==> config.mk <==
export PLATFORM = ihp-sg13g2
export DESIGN_NAME = mult_ctrl_rtl_flat
export DESIGN_NICKNAME = d
export VERILOG_FILES = /design/src/rtl/mult_ctrl_rtl_if.sv /design/src/rtl/mult_ctrl_rtl.sv /design/src/flat_wrapper.sv
export SDC_FILE = /design/constraint.sdc
export NUM_CORES = 1
export LEC_CHECK = 0
export CAP_MARGIN = 25
export CORE_AREA = 18 18 81 84
export CTS_CLUSTER_DIAMETER = 150
export CTS_CLUSTER_SIZE = 4
export DETAILED_ROUTE_END_ITERATION = 8
export DIE_AREA = 0 0 99 102
export DONT_BUFFER_PORTS = 1
export SLEW_MARGIN = 20
export SYNTH_ARGS = -nofsm -noshare
export SYNTH_HDL_FRONTEND = slang
export SYNTH_SLANG_ARGS = --single-unit
==> constraint.sdc <==
create_clock -name clk_i -period 1.11 [get_ports clk_i]
set_clock_uncertainty 0.1 [all_clocks]
set_input_delay 0.1665 -clock clk_i [delete_from_list [all_inputs] [get_ports clk_i]]
set_output_delay 0.1665 -clock clk_i [all_outputs]
set_load 0.005 [all_outputs]
==> src/rtl/mult_ctrl_rtl_if.sv <==
// mult_ctrl_rtl_if: command/status bundle between the shift-add multiplier controller and its datapath.
// Carries abort_i only when MULT_CTRL_ABORT_EN is defined.
interface mult_ctrl_rtl_if #(parameter int DP_WIDTH = 8) ();
  localparam int CW = $clog2(DP_WIDTH + 1);
  logic start_i;
  logic Q0_i;
  logic load_regs_ro;
  logic add_regs_ro;
  logic shift_regs_ro;
  logic ready_ro;
  logic done_ro;
  logic [CW-1:0] P_o;
`ifdef MULT_CTRL_ABORT_EN
  logic abort_i;
  modport slave (input start_i, Q0_i, abort_i, output load_regs_ro, add_regs_ro, shift_regs_ro, ready_ro, done_ro, P_o);
  modport master (output start_i, Q0_i, abort_i, input load_regs_ro, add_regs_ro, shift_regs_ro, ready_ro, done_ro, P_o);
`else
  modport slave (input start_i, Q0_i, output load_regs_ro, add_regs_ro, shift_regs_ro, ready_ro, done_ro, P_o);
  modport master (output start_i, Q0_i, input load_regs_ro, add_regs_ro, shift_regs_ro, ready_ro, done_ro, P_o);
`endif
endinterface

==> src/rtl/mult_ctrl_rtl.sv <==
// mult_ctrl_rtl: shift-add multiplier controller, one add/shift pair per multiplier bit.
// Define MULT_CTRL_ABORT_EN to add abort_i, which returns a busy operation to idle.
module mult_ctrl_rtl #(
  parameter int DP_WIDTH = 8
) (
  input  logic         clk_i,
  input  logic         rst_b_i,
  mult_ctrl_rtl_if.slave bus
);
  localparam int CW = $clog2(DP_WIDTH + 1);
  typedef enum logic [1:0] {S_IDLE = 2'b00, S_ADD = 2'b01, S_SHIFT = 2'b11} state_t;
  state_t state_q, state_d;
  logic [CW-1:0] p_q, p_d;
  logic abort_w;
`ifdef MULT_CTRL_ABORT_EN
  assign abort_w = bus.abort_i && state_q != S_IDLE;
`else
  assign abort_w = 1'b0;
`endif
  // encoding 2'b10 is unreachable; it falls through every decode to S_IDLE
  always_comb begin
    state_d = (state_q == S_IDLE)                  ? (bus.start_i ? S_ADD : S_IDLE) :
              (abort_w)                            ? S_IDLE :
              (state_q == S_ADD)                   ? S_SHIFT :
              (state_q == S_SHIFT && p_q != '0)    ? S_ADD : S_IDLE;
    p_d     = (state_q == S_IDLE && bus.start_i)   ? CW'(DP_WIDTH) :
              (abort_w)                            ? '0 :
              (state_q == S_ADD)                   ? p_q - CW'(1) : p_q;
  end
  always_ff @(posedge clk_i or negedge rst_b_i) begin
    if (!rst_b_i) begin
      state_q <= S_IDLE;
      p_q     <= '0;
    end else begin
      state_q <= state_d;
      p_q     <= p_d;
    end
  end
  assign bus.ready_ro      = state_q == S_IDLE;
  assign bus.load_regs_ro  = state_q == S_IDLE && bus.start_i;
  assign bus.add_regs_ro   = state_q == S_ADD && bus.Q0_i && !abort_w;
  assign bus.shift_regs_ro = state_q == S_SHIFT && !abort_w;
  assign bus.done_ro       = bus.shift_regs_ro && p_q == '0;
  assign bus.P_o           = p_q;
endmodule

==> src/flat_wrapper.sv <==
// flat-port wrapper written by rule: the top's interface ports become plain ports
module mult_ctrl_rtl_flat 
#(
  parameter int DP_WIDTH = 8
)
  (clk_i, rst_b_i, bus_start_i, bus_Q0_i, bus_load_regs_ro, bus_add_regs_ro, bus_shift_regs_ro, bus_ready_ro, bus_done_ro, bus_P_o);
  mult_ctrl_rtl_if #(.DP_WIDTH(DP_WIDTH)) bus_i ();
  input  logic clk_i;
  input  logic rst_b_i;
  input wire logic [$bits(bus_i.start_i)-1:0] bus_start_i;
  input wire logic [$bits(bus_i.Q0_i)-1:0] bus_Q0_i;
  output wire logic [$bits(bus_i.load_regs_ro)-1:0] bus_load_regs_ro;
  output wire logic [$bits(bus_i.add_regs_ro)-1:0] bus_add_regs_ro;
  output wire logic [$bits(bus_i.shift_regs_ro)-1:0] bus_shift_regs_ro;
  output wire logic [$bits(bus_i.ready_ro)-1:0] bus_ready_ro;
  output wire logic [$bits(bus_i.done_ro)-1:0] bus_done_ro;
  output wire logic [$bits(bus_i.P_o)-1:0] bus_P_o;
  assign bus_i.start_i = bus_start_i;
  assign bus_i.Q0_i = bus_Q0_i;
  assign bus_load_regs_ro = bus_i.load_regs_ro;
  assign bus_add_regs_ro = bus_i.add_regs_ro;
  assign bus_shift_regs_ro = bus_i.shift_regs_ro;
  assign bus_ready_ro = bus_i.ready_ro;
  assign bus_done_ro = bus_i.done_ro;
  assign bus_P_o = bus_i.P_o;
  mult_ctrl_rtl #(.DP_WIDTH(DP_WIDTH)) u_core (.clk_i(clk_i), .rst_b_i(rst_b_i), .bus(bus_i));
endmodule
==> Word-level counts from Yosys, hierarchy flattened <==
Index checks and enable logic that the tools add are counted.
Widths: inputs -> output; s select.
{ "word_totals": {"ff_bits": 6, "latchBits": 0, "mem_bits_rw": 0, "romBits": 0, "in_bits": 4, "memories": 0} }
{ "classes": {"addsub": 1, "multipliers": 0, "div": 0, "order_cmp": 0, "eq_ne": 2, "n_shift": 0, "muxes": 6, "bitwise_logic": 0, "reduce_logical": 8} }
{ "op_table": {"columns": ["operator", "count"], "rows": [
  ["$mux 4", 2],
  ["$logic_and 1x1->1", 4],
  ["$logic_not 4->1", 1],
  ["$mux 2", 2],
  ["$reduce_bool 4->1", 1],
  ["$sub 4x1->4 const B", 1],
  ["$eq 2x1->1 const B", 1],
  ["$eq 2x2->1 const B", 1],
  ["$logic_not 2->1", 1],
  ["$mux 1", 2],
  ["$reduce_bool 2->1", 1]
]} }

==> Longest topological paths before layout <==
Gate-level depths: netlist of the first run.
{ "logic_depth": {"word_depth": 5, "ltp_mapped": 4, "ltp_nobuf": 4} }

==> Least setup slack after synthesis of the first run <==
OpenSTA, ideal clock, no wires.
{ "synth_path": {"path_kind": "reg2reg", "from": "register u_core.state_q[1]", "to": "register u_core.p_q[3], in the netlist u_core.bus.P_o[3]", "setup_ns": 0.122, "t_arrival_ns": 0.613, "required_time_ns": 0.888, "setup_slack_ns": 0.275, "path_stages_with_launch": 4, "n_path_buf": 0, "period_less_slack_ns": 0.835, "cell_sequence": "dfrbpq_1 nand2b_2 nor4_2 mux2_1"} }
{ "synth_between": {"elab_chain_cells": 3, "word_cells_on_any_way": 5} }
{ "synth_lines": {"columns": ["element", "line", "source"], "rows": [
  ["from (decl)", "mult_ctrl_rtl.sv:12", "state_t state_q, state_d;"],
  ["from (signal assigned)", "mult_ctrl_rtl.sv:35", "state_q <= state_d;"],
  ["$logic_not 2->1", "mult_ctrl_rtl.sv:26", "p_d = (state_q == S_IDLE && bus.start_i) ? CW'(DP_WIDTH) :"],
  ["$logic_and 1x1->1", "mult_ctrl_rtl.sv:26", null],
  ["$mux 4 / $reduce_bool 2->1 (equally long branches)", null, null],
  ["to (signal assigned)", "mult_ctrl_rtl.sv:36", "p_q <= p_d;"],
  ["to (decl)", "mult_ctrl_rtl.sv:13", "logic [CW-1:0] p_q, p_d;"]
]} }
Several ways; a longest one is shown, not always the timed one.
A chain may end at the register's enable or synchronous reset.

==> Final worst setup path of the first run <==
{ "layout_path": {"from": "register u_core.p_q[0], in the netlist u_core.bus.P_o[0]", "to": "output port bus_done_ro"} }
{ "layout_between": {"elab_chain_cells": 2} }
{ "layout_lines": {"columns": ["element", "line", "source"], "rows": [
  ["$logic_not 4->1", "mult_ctrl_rtl.sv:43", "assign bus.done_ro = bus.shift_regs_ro && p_q == '0;"],
  ["$logic_and 1x1->1", "mult_ctrl_rtl.sv:43", null],
  ["to (decl)", "flat_wrapper.sv:16", "output wire logic [$bits(bus_i.done_ro)-1:0] bus_done_ro;"]
]} }
No other way between the ends.

==> results_dict.tcl, run 1 <==
set metrics [dict create \
    status "completed" \
    synth_seq_cells 6 \
    die_h_um 102 \
    clock_path_buffers 2 \
    ys_seq_area_share_pct 53.3 \
    clk_pin_slew_worst_paths_ns 0.04 \
    fin_crit_sh_pct 87.3 \
    port_buffers 0 \
    cts_setup_buffers 0 \
    wl_per_cell_um 33.3 \
    crit_required_ns 0.84 \
    dp_hpwl_um 962 \
    drc 0 \
    synthCells 31 \
    via_per_inst 6.50 \
    core_area_um2 4010 \
    rrSetupSlack_ns 0.20 \
    setup_viol 0 \
    fp.dieW_um 99 \
    whs_ns 0.0182 \
    cts.sinks 6 \
    cts_tree "done" \
    num_rows 17 \
    antennaDiodeCount 0 \
    synth_ff_type "dfrbpq_1" \
    cts_hold_buf 0 \
    start_kind "flip-flop" \
    grt_pass1_wl_um 1810 \
    area_growth_pct 6.91 \
    synth_cell_types 16 \
    io_pins 13 \
    tightestPinTransition_ns 0.156 \
    worstSetupPathType "flip-flop to output pin" \
    finalSetupTns_ns 0 \
    rsz0062_at_grt "no" \
    period_needed_ns 0.969 \
    regToRegEndpoint "u_core.bus.P_o[3]$_DFFE_PN0P_" \
    crit_fanout 6 \
    htreeDepth 1 \
    dieArea_um2 10100 \
    fillers 296 \
    cap_violations 0 \
    grt_max_degree 7 \
    vias 221 \
    powerDensity_nw_per_um2 1550 \
    drt-total-wl_um 1130 \
    finalHoldViolCount 0 \
    arrival_ns 0.70 \
    relSlewSlack_pct 93.8 \
    cts_buffers 3 \
    overflow 0 \
    cp-end-kind "output pin" \
    reg2regPathDepth 3 \
    drt_pass1_iterations 2 \
    post_cts_resized 0 \
    drv_fanout 0 \
    syn-cell-area_um2 552 \
    drive_above_1_share_pct 23.5 \
    nNetsFinal 40 \
    grt_antenna_before_repair 0 \
    syn_nets 35 \
    syn_avg_cell_area_um2 17.8 \
    start_util_pct 13.8 \
    grt_pass1_vias 259 \
    ant_nets 0 \
    r2r_start "u_core.state_q[1]$_DFF_PN0_" \
    p_leak_nw 216 \
    clock_latency_ns 0.14 \
    gp_congestion 0.470 \
    yosysWarnings 1 \
    drt_iter0_drc 15 \
    root_buffer "buf_2" \
    max_freq_mhz 1030 \
    nWellTaps 0 \
    grt_usage_pct 1.81 \
    min_path_type "primary input to asynchronous set/reset pin" \
    irDropWorstVdd_v 0.00397 \
    slew_viol_final 0 \
]
-- Yosys cell counts (2+ instances only) --
| master | count | area (um2) |
|---|---|---|
| dfrbpq_1 | 6 | 294 |
| and2_1 | 3 | 27.2 |
| o21ai_1 | 2 | 18.1 |
| a22oi_1 | 2 | 21.7 |
| nor2_1 | 3 | 21.8 |
| nand2b_2 | 2 | 29.0 |
| inv_1 | 3 | 16.3 |
| mux2_1 | 2 | 36.3 |
-- per-layer routing --
metal	wire [um]	track usage [%]
Metal2	540	4.65
Metal3	576	2.71
Metal4	15	0.0940
Metal5	0	0
-- sequential cells by signal, indices dropped and copies added (netlist names) --
register and flops:
u_core.state_q 2, u_core.bus.P_o 4
-- cell type report --
cell class | instances | area, um2 | area share [%]
flip-flops and latches | 6 | 294 | 49.8
multi-input cells | 21 | 245 | 41.5
clock buffers | 3 | 27.2 | 4.62
inverters | 4 | 23.6 | 4.00
-- critical path, stage by stage, from the launching register on --
cell,delay (ns)
dfrbpq_1,0.25
nor4_2,0.18
and2_1,0.14
-- report_power, final --
part           switching [mW]  internal [mW]
logic                   0.127          0.136
registers               0.103          0.447
clock network          0.0466         0.0530
-- per-stage QoR --
| step | area, um2 | setup WS, ns | utilization [%] | instances | power (mW) |
|---|---|---|---|---|---|
| after floorplan | 552 | 0.275 | - | 31 | 0.740 |
| after global placement | 552 | 0.228 | 13.8 | 31 | 0.815 |
| after global routing | 590 | 0.0711 | 14.7 | 34 | 0.991 |
| after CTS | 579 | 0.0378 | 14.4 | 34 | 0.924 |
| final | 590 | 0.141 | 14.7 | 34 | 0.913 |
| after detailed placement | 552 | 0.201 | 13.8 | 31 | 0.824 |
-- cell usage in the layout, fill, tap and decap left out --
cell type,synthesis,routed
inv_2,1,1
a21o_1,1,1
nor2_1,3,3
nor4_2,1,2
mux2_1,2,2
nand2b_1,1,1
and2_1,3,3
dfrbpq_1,6,6
a21oi_1,1,1
inv_1,3,3
nor2b_1,1,1
nand2_1,1,1
buf_2,0,3
a22oi_1,2,2
o21ai_1,2,2
nand2b_2,2,2
-- worst max path at each step --
stage,cells past startpoint,slack (ns),endpoint,startpoint
final,2,0.14,bus_done_ro,u_core.bus.P_o[0]$_DFFE_PN0P_
after global routing,2,0.07,bus_done_ro,u_core.bus.P_o[0]$_DFFE_PN0P_
after CTS,2,0.04,bus_done_ro,u_core.bus.P_o[0]$_DFFE_PN0P_
after detailed placement,2,0.20,bus_done_ro,u_core.bus.P_o[0]$_DFFE_PN0P_
after global placement,2,0.23,bus_done_ro,u_core.bus.P_o[0]$_DFFE_PN0P_
after floorplan,3,0.28,u_core.bus.P_o[3]$_DFFE_PN0P_,u_core.state_q[1]$_DFF_PN0_
-- cell families after synthesis --
| group | count (synthesis) | synth area share [%] |
|---|---|---|
| AO/OA/AOI/OAI | 6 | 11.2 |
| buffers and inverters | 4 | 4.28 |
| flip-flops | 6 | 53.3 |
| multiplexers | 2 | 6.58 |
| AND/OR/NAND/NOR | 13 | 24.7 |
No activity file was read; power rests on OpenSTA's default activity.
==> inputs of run 2 (changes only) <==
- ABC_AREA: default -> 1
- PLACE_DENSITY: default -> 0.3
==> results_dict.tcl, run 2 <==
set metrics [dict create \
    status "completed" \
    synth_top_area_share_pct 56.4 \
    worstSetupPathType "flip-flop to output pin" \
    synth_cell_types 11 \
    whs_ns 0.0129 \
    cts_buffers 3 \
    cap_violations 0 \
    synth_comb_area_leader "simple AND/OR/NAND/NOR gates" \
    tightestPinTransition_ns 0.137 \
    num_rows 17 \
    yosys.area.top_type "dfrbpq_1" \
    dp_slack_ns 0.256 \
    netlist_top_cells_count "nand2_1, dfrbpq_1, inv_1, nand3_1, nor2_1" \
    nWellTaps 0 \
    cts_tree "done" \
    powerDensity_nw_per_um2 1510 \
    wl_per_cell_um 29.9 \
    yosys-top-cells-area "dfrbpq_1, nand2_1, nand3_1" \
    arrival_ns 0.68 \
    finish.instance_area_um2 548 \
    cp-end-kind "output pin" \
    setup_viol 0 \
    final_util_pct 13.7 \
    crit_fanout 5 \
    setup_slack_ns 0.168 \
    seqCellArea_um2 294 \
    synth_ff_type "dfrbpq_1" \
    clock_path_buffers 2 \
    port_buffers 0 \
    nNetsFinal 43 \
    grt_pass1_vias 224 \
    mostFrequentLayoutCells "nand2_1, dfrbpq_1, inv_1, nand3_1" \
    syn_avg_cell_area_um2 15.3 \
    pwr-share-comb_pct 26.0 \
    syn_nets 38 \
    multi_input_area_um2 189 \
    dpl_cell_area_um2 521 \
    rrSetupSlack_ns 0.28 \
    post_cts_resized 0 \
    post_synth_mux_area_share_pct 0 \
    syn-cell-area_um2 521 \
    critPathLaunch "u_core.state_q[0]$_DFF_PN0_" \
    cts.sinks 6 \
    finalHoldViolCount 0 \
    r2r_start "u_core.state_q[0]$_DFF_PN0_" \
    irDropWorstVdd_v 0.00189 \
    synthCells 34 \
    fp.dieW_um 99 \
    largest_reg_flops 4 \
    clock_latency_ns 0.15 \
    p_total_mw 0.825 \
    rsz0062_at_grt "no" \
    power.share.clock_pct 12.9 \
    gp_congestion 0.451 \
    via_per_inst 5.86 \
    fillers 310 \
    start_kind "flip-flop" \
    seqPwrFrac_pct 61.1 \
    max_freq_mhz 1060 \
    p_sw_mw 0.253 \
    dieArea_um2 10100 \
    synth_seq_cells 6 \
    vias 217 \
    root_buffer "buf_2" \
    drt-total-wl_um 1110 \
    p_leak_nw 215 \
    finalSetupTns_ns 0 \
    final_common_cell "nand2_1" \
    die_h_um 102 \
    yosysWarnings 1 \
    core_area_um2 4010 \
    reg2regPathDepth 4 \
    clk_pin_slew_worst_paths_ns 0.04 \
    dp_hpwl_um 895 \
    io_pins 13 \
    synth.most_common_cell "nand2_1" \
    fin_crit_sh_pct 84.9 \
    overflow 0 \
    antennaDiodeCount 0 \
    relSlewSlack_pct 94.6 \
    drt_iter0_drc 12 \
    ant_nets 0 \
    drt_pass1_iterations 2 \
    synth-xor-area-share_pct 0 \
    grt_antenna_before_repair 0 \
    period_needed_ns 0.942 \
    crit_required_ns 0.84 \
    min_path_type "primary input to asynchronous set/reset pin" \
    grt_usage_pct 1.75 \
    drv_fanout 0 \
    drc 0 \
    switching_share_pct 30.7 \
    drive_above_1_share_pct 18.9 \
    ys_seq_area_share_pct 56.4 \
    yosys.area_share.simple_pct 32.1 \
    slew_viol_final 0 \
    grt_max_degree 7 \
    grt_pass1_wl_um 1760 \
    start_util_pct 13.0 \
    intPower_mw 0.572 \
    dp_cells 34 \
    htreeDepth 1 \
    fin_cells 37 \
    regToRegEndpoint "u_core.state_q[0]$_DFF_PN0_" \
    cts_setup_buffers 0 \
    synth_compound_area_share_pct 4.18 \
    area_growth_pct 5.23 \
    cts_hold_buf 0 \
]
## run 2: critical path, cell delays in order, from the launching register on
cell      delay, ns
dfrbpq_1       0.21
nor2_1         0.14
nand2_2        0.12
inv_1          0.06
## run 2: worst max-delay path by stage
stage	slack, ns	to	cells after the start
2_1_floorplan	0.39	u_core.bus.P_o[3]$_DFFE_PN0P_	5
3_5_place_dp	0.26	u_core.state_q[0]$_DFF_PN0_	4
4_1_cts	0.13	bus_load_regs_ro	3
5_1_grt	0.06	bus_load_regs_ro	3
3_3_place_gp	0.25	u_core.state_q[0]$_DFF_PN0_	4
6_report	0.17	bus_load_regs_ro	3
## run 2: cells by family after synthesis
logic type | after synthesis
AND/OR/NAND/NOR | 20
flip-flops | 6
buffers and inverters | 6
AO/OA/AOI/OAI | 2
## run 2: layout make-up
| type | count | area share [%] |
|---|---|---|
| Inverter | 6 | 6.95 |
| Sequential cell | 6 | 53.6 |
| Multi-Input combinational cell | 22 | 34.4 |
| Clock buffer | 3 | 4.97 |
## run 2: layer usage
metal / part of all wire, % / wire [um] / up-vias / global-route usage, %
Metal1: - / - / 115 / -
Metal2: 43 / 475 / 100 / 3.71
Metal3: 57 / 627 / 2 / 3.31
Metal4: 0.27 / 3 / 0 / 0
Metal5: 0 / 0 / - / 0
## run 2: power by group through the flow
stage	Combinational, mW	Sequential, mW	Clock, mW
finish	0.215	0.504	0.106
CTS	0.224	0.514	0.109
global route	0.264	0.524	0.119
detailed placement	0.223	0.517	0
global placement	0.225	0.518	0
floorplan	0.174	0.492	0
==> inputs of run 3 (changes only) <==
- clock period: 1.11 -> 0.9 ns (I/O delays scaled with it)
==> results_dict.tcl, run 3 (synthesis results as in run 2) <==
set metrics [dict create \
    fin_cells 45 \
    nWellTaps 0 \
    cts_tree "done" \
    fin_crit_sh_pct 91.8 \
    finalSetupTns_ns 0 \
    antennaDiodeCount 0 \
    relSlewSlack_pct 92.6 \
    crit_required_ns 0.66 \
    use_metal2_pct 3.62 \
    clock_latency_ns 0.14 \
    die_h_um 102 \
    area_growth_pct 23.0 \
    max_freq_mhz 1210 \
    largest_reg_flops 4 \
    p_leak_nw 210 \
    crit_fanout 4 \
    grt_usage_pct 1.76 \
    cap_violations 0 \
    core_area_um2 4010 \
    via_per_inst 5.04 \
    grt_antenna_before_repair 0 \
    fillers 306 \
    ant_nets 0 \
    powerDensity_nw_per_um2 1740 \
    vias 227 \
    port_buffers 0 \
    cts.sinks 6 \
    seqCellArea_um2 296 \
    grt_pass1_vias 245 \
    io_pins 13 \
    start_util_pct 13.0 \
    mostFrequentLayoutCells "nand2_1, inv_1, nand3_1, buf_1, dfrbpq_1" \
    setup_viol 0 \
    cts_buffers 3 \
    num_rows 17 \
    dp_cells 36 \
    min_path_type "primary input to flip-flop" \
    htreeDepth 1 \
    critPathLaunch "u_core.bus.P_o[1]$_DFFE_PN0P_" \
    metal4_usage_pct 0 \
    grt_use_metal3_pct 3.42 \
    worstSetupPathType "flip-flop to output pin" \
    grt_busiest_layer "Metal2" \
    clk_pin_slew_worst_paths_ns 0.04 \
    grt_max_degree 7 \
    cp-end-kind "output pin" \
    rsz0062_at_grt "no" \
    fp.dieW_um 99 \
    start_kind "flip-flop" \
    wl_per_cell_um 24.0 \
    drive_above_1_share_pct 31.1 \
    grt_pass1_wl_um 1700 \
    r2r_start "u_core.state_q[0]$_DFF_PN0_" \
    arrival_ns 0.59 \
    irDropWorstVdd_v 0.00650 \
    period_needed_ns 0.826 \
    finalHoldViolCount 0 \
    status "completed" \
    gp_congestion 0.451 \
    drt-total-wl_um 1080 \
    overflow 0 \
    final_common_cell "nand2_1" \
    tightestPinTransition_ns 0.185 \
    drt_iter0_drc 7 \
    clock_path_buffers 2 \
    hp-start "bus_start_i" \
    dieArea_um2 10100 \
    slew_viol_final 0 \
    dp_hpwl_um 877 \
    drc 0 \
    root_buffer "buf_2" \
    multi_input_area_um2 203 \
    drv_fanout 0 \
    drt_pass1_iterations 2 \
    nNetsFinal 51 \
]
## run 3: cell types whose count changed in the layout (fill, tap and decap cells not counted), sizes merged
cell,delta
buf,+7
dlygate4sd3,+1
## run 3: metal layers
layer / wire length (um) / part of all wire (%)
Metal4: 0 / 0
Metal2: 500 / 46
Metal5: 0 / 0
Metal3: 581 / 54
## run 3: final timing paths
path	to	slack (ns)	cells past startpoint
worst max-delay path	bus_done_ro	0.07	3
worst min-delay path	u_core.bus.P_o[2]$_DFFE_PN0P_	0.13	4
worst max register to register	u_core.bus.P_o[2]$_DFFE_PN0P_	0.08	6
worst min register to register	u_core.bus.P_o[1]$_DFFE_PN0P_	0.24	2
max in group asynchronous	u_core.bus.P_o[2]$_DFFE_PN0P_	0.17	1
min in group asynchronous	u_core.state_q[0]$_DFF_PN0_	0.51	1
## run 3: report_power, final
group | switching [mW] | internal (mW)
logic | 0.203 | 0.159
registers | 0.0781 | 0.547
clock network | 0.0587 | 0.0654
## run 3: what timing repair did
action	CTS	global route
endpoints found under the setup margin	1	4
hold buffers	1	0
hold endpoints to repair	6	0
setup buffers	2	3
pin swaps	1	1
gates resized for setup	0	5
## run 3: layout make-up
| type | count | share of cell area [%] |
|---|---|---|
| Inverter | 6 | 5.95 |
| Timing Repair Buffer | 8 | 11.9 |
| Clock buffer | 3 | 4.25 |
| Sequential cell | 6 | 46.2 |
| Multi-Input combinational cell | 22 | 31.7 |
## run 3: worst max-delay path, stage by stage (launching register included)
cell      delay [ns]
dfrbpq_1        0.21
nor2_2          0.10
nand2_2         0.08
nor2_2          0.06
## run 3: through the flow
step | total power, mW | hold slack, ns | utilization, % | instance area [um2] | setup WS (ns)
floorplan | 0.822 | 0.132 | - | 521 | 0.175
global placement | 0.933 | 0.136 | 13.3 | 535 | 0.0697
detailed placement | 0.926 | 0.136 | 13.3 | 535 | 0.0825
CTS | 1.09 | 0.0636 | 14.8 | 595 | 0.00358
global route | 1.22 | 0.138 | 16.0 | 640 | 0.00134
finish | 1.11 | 0.131 | 16.0 | 640 | 0.0740
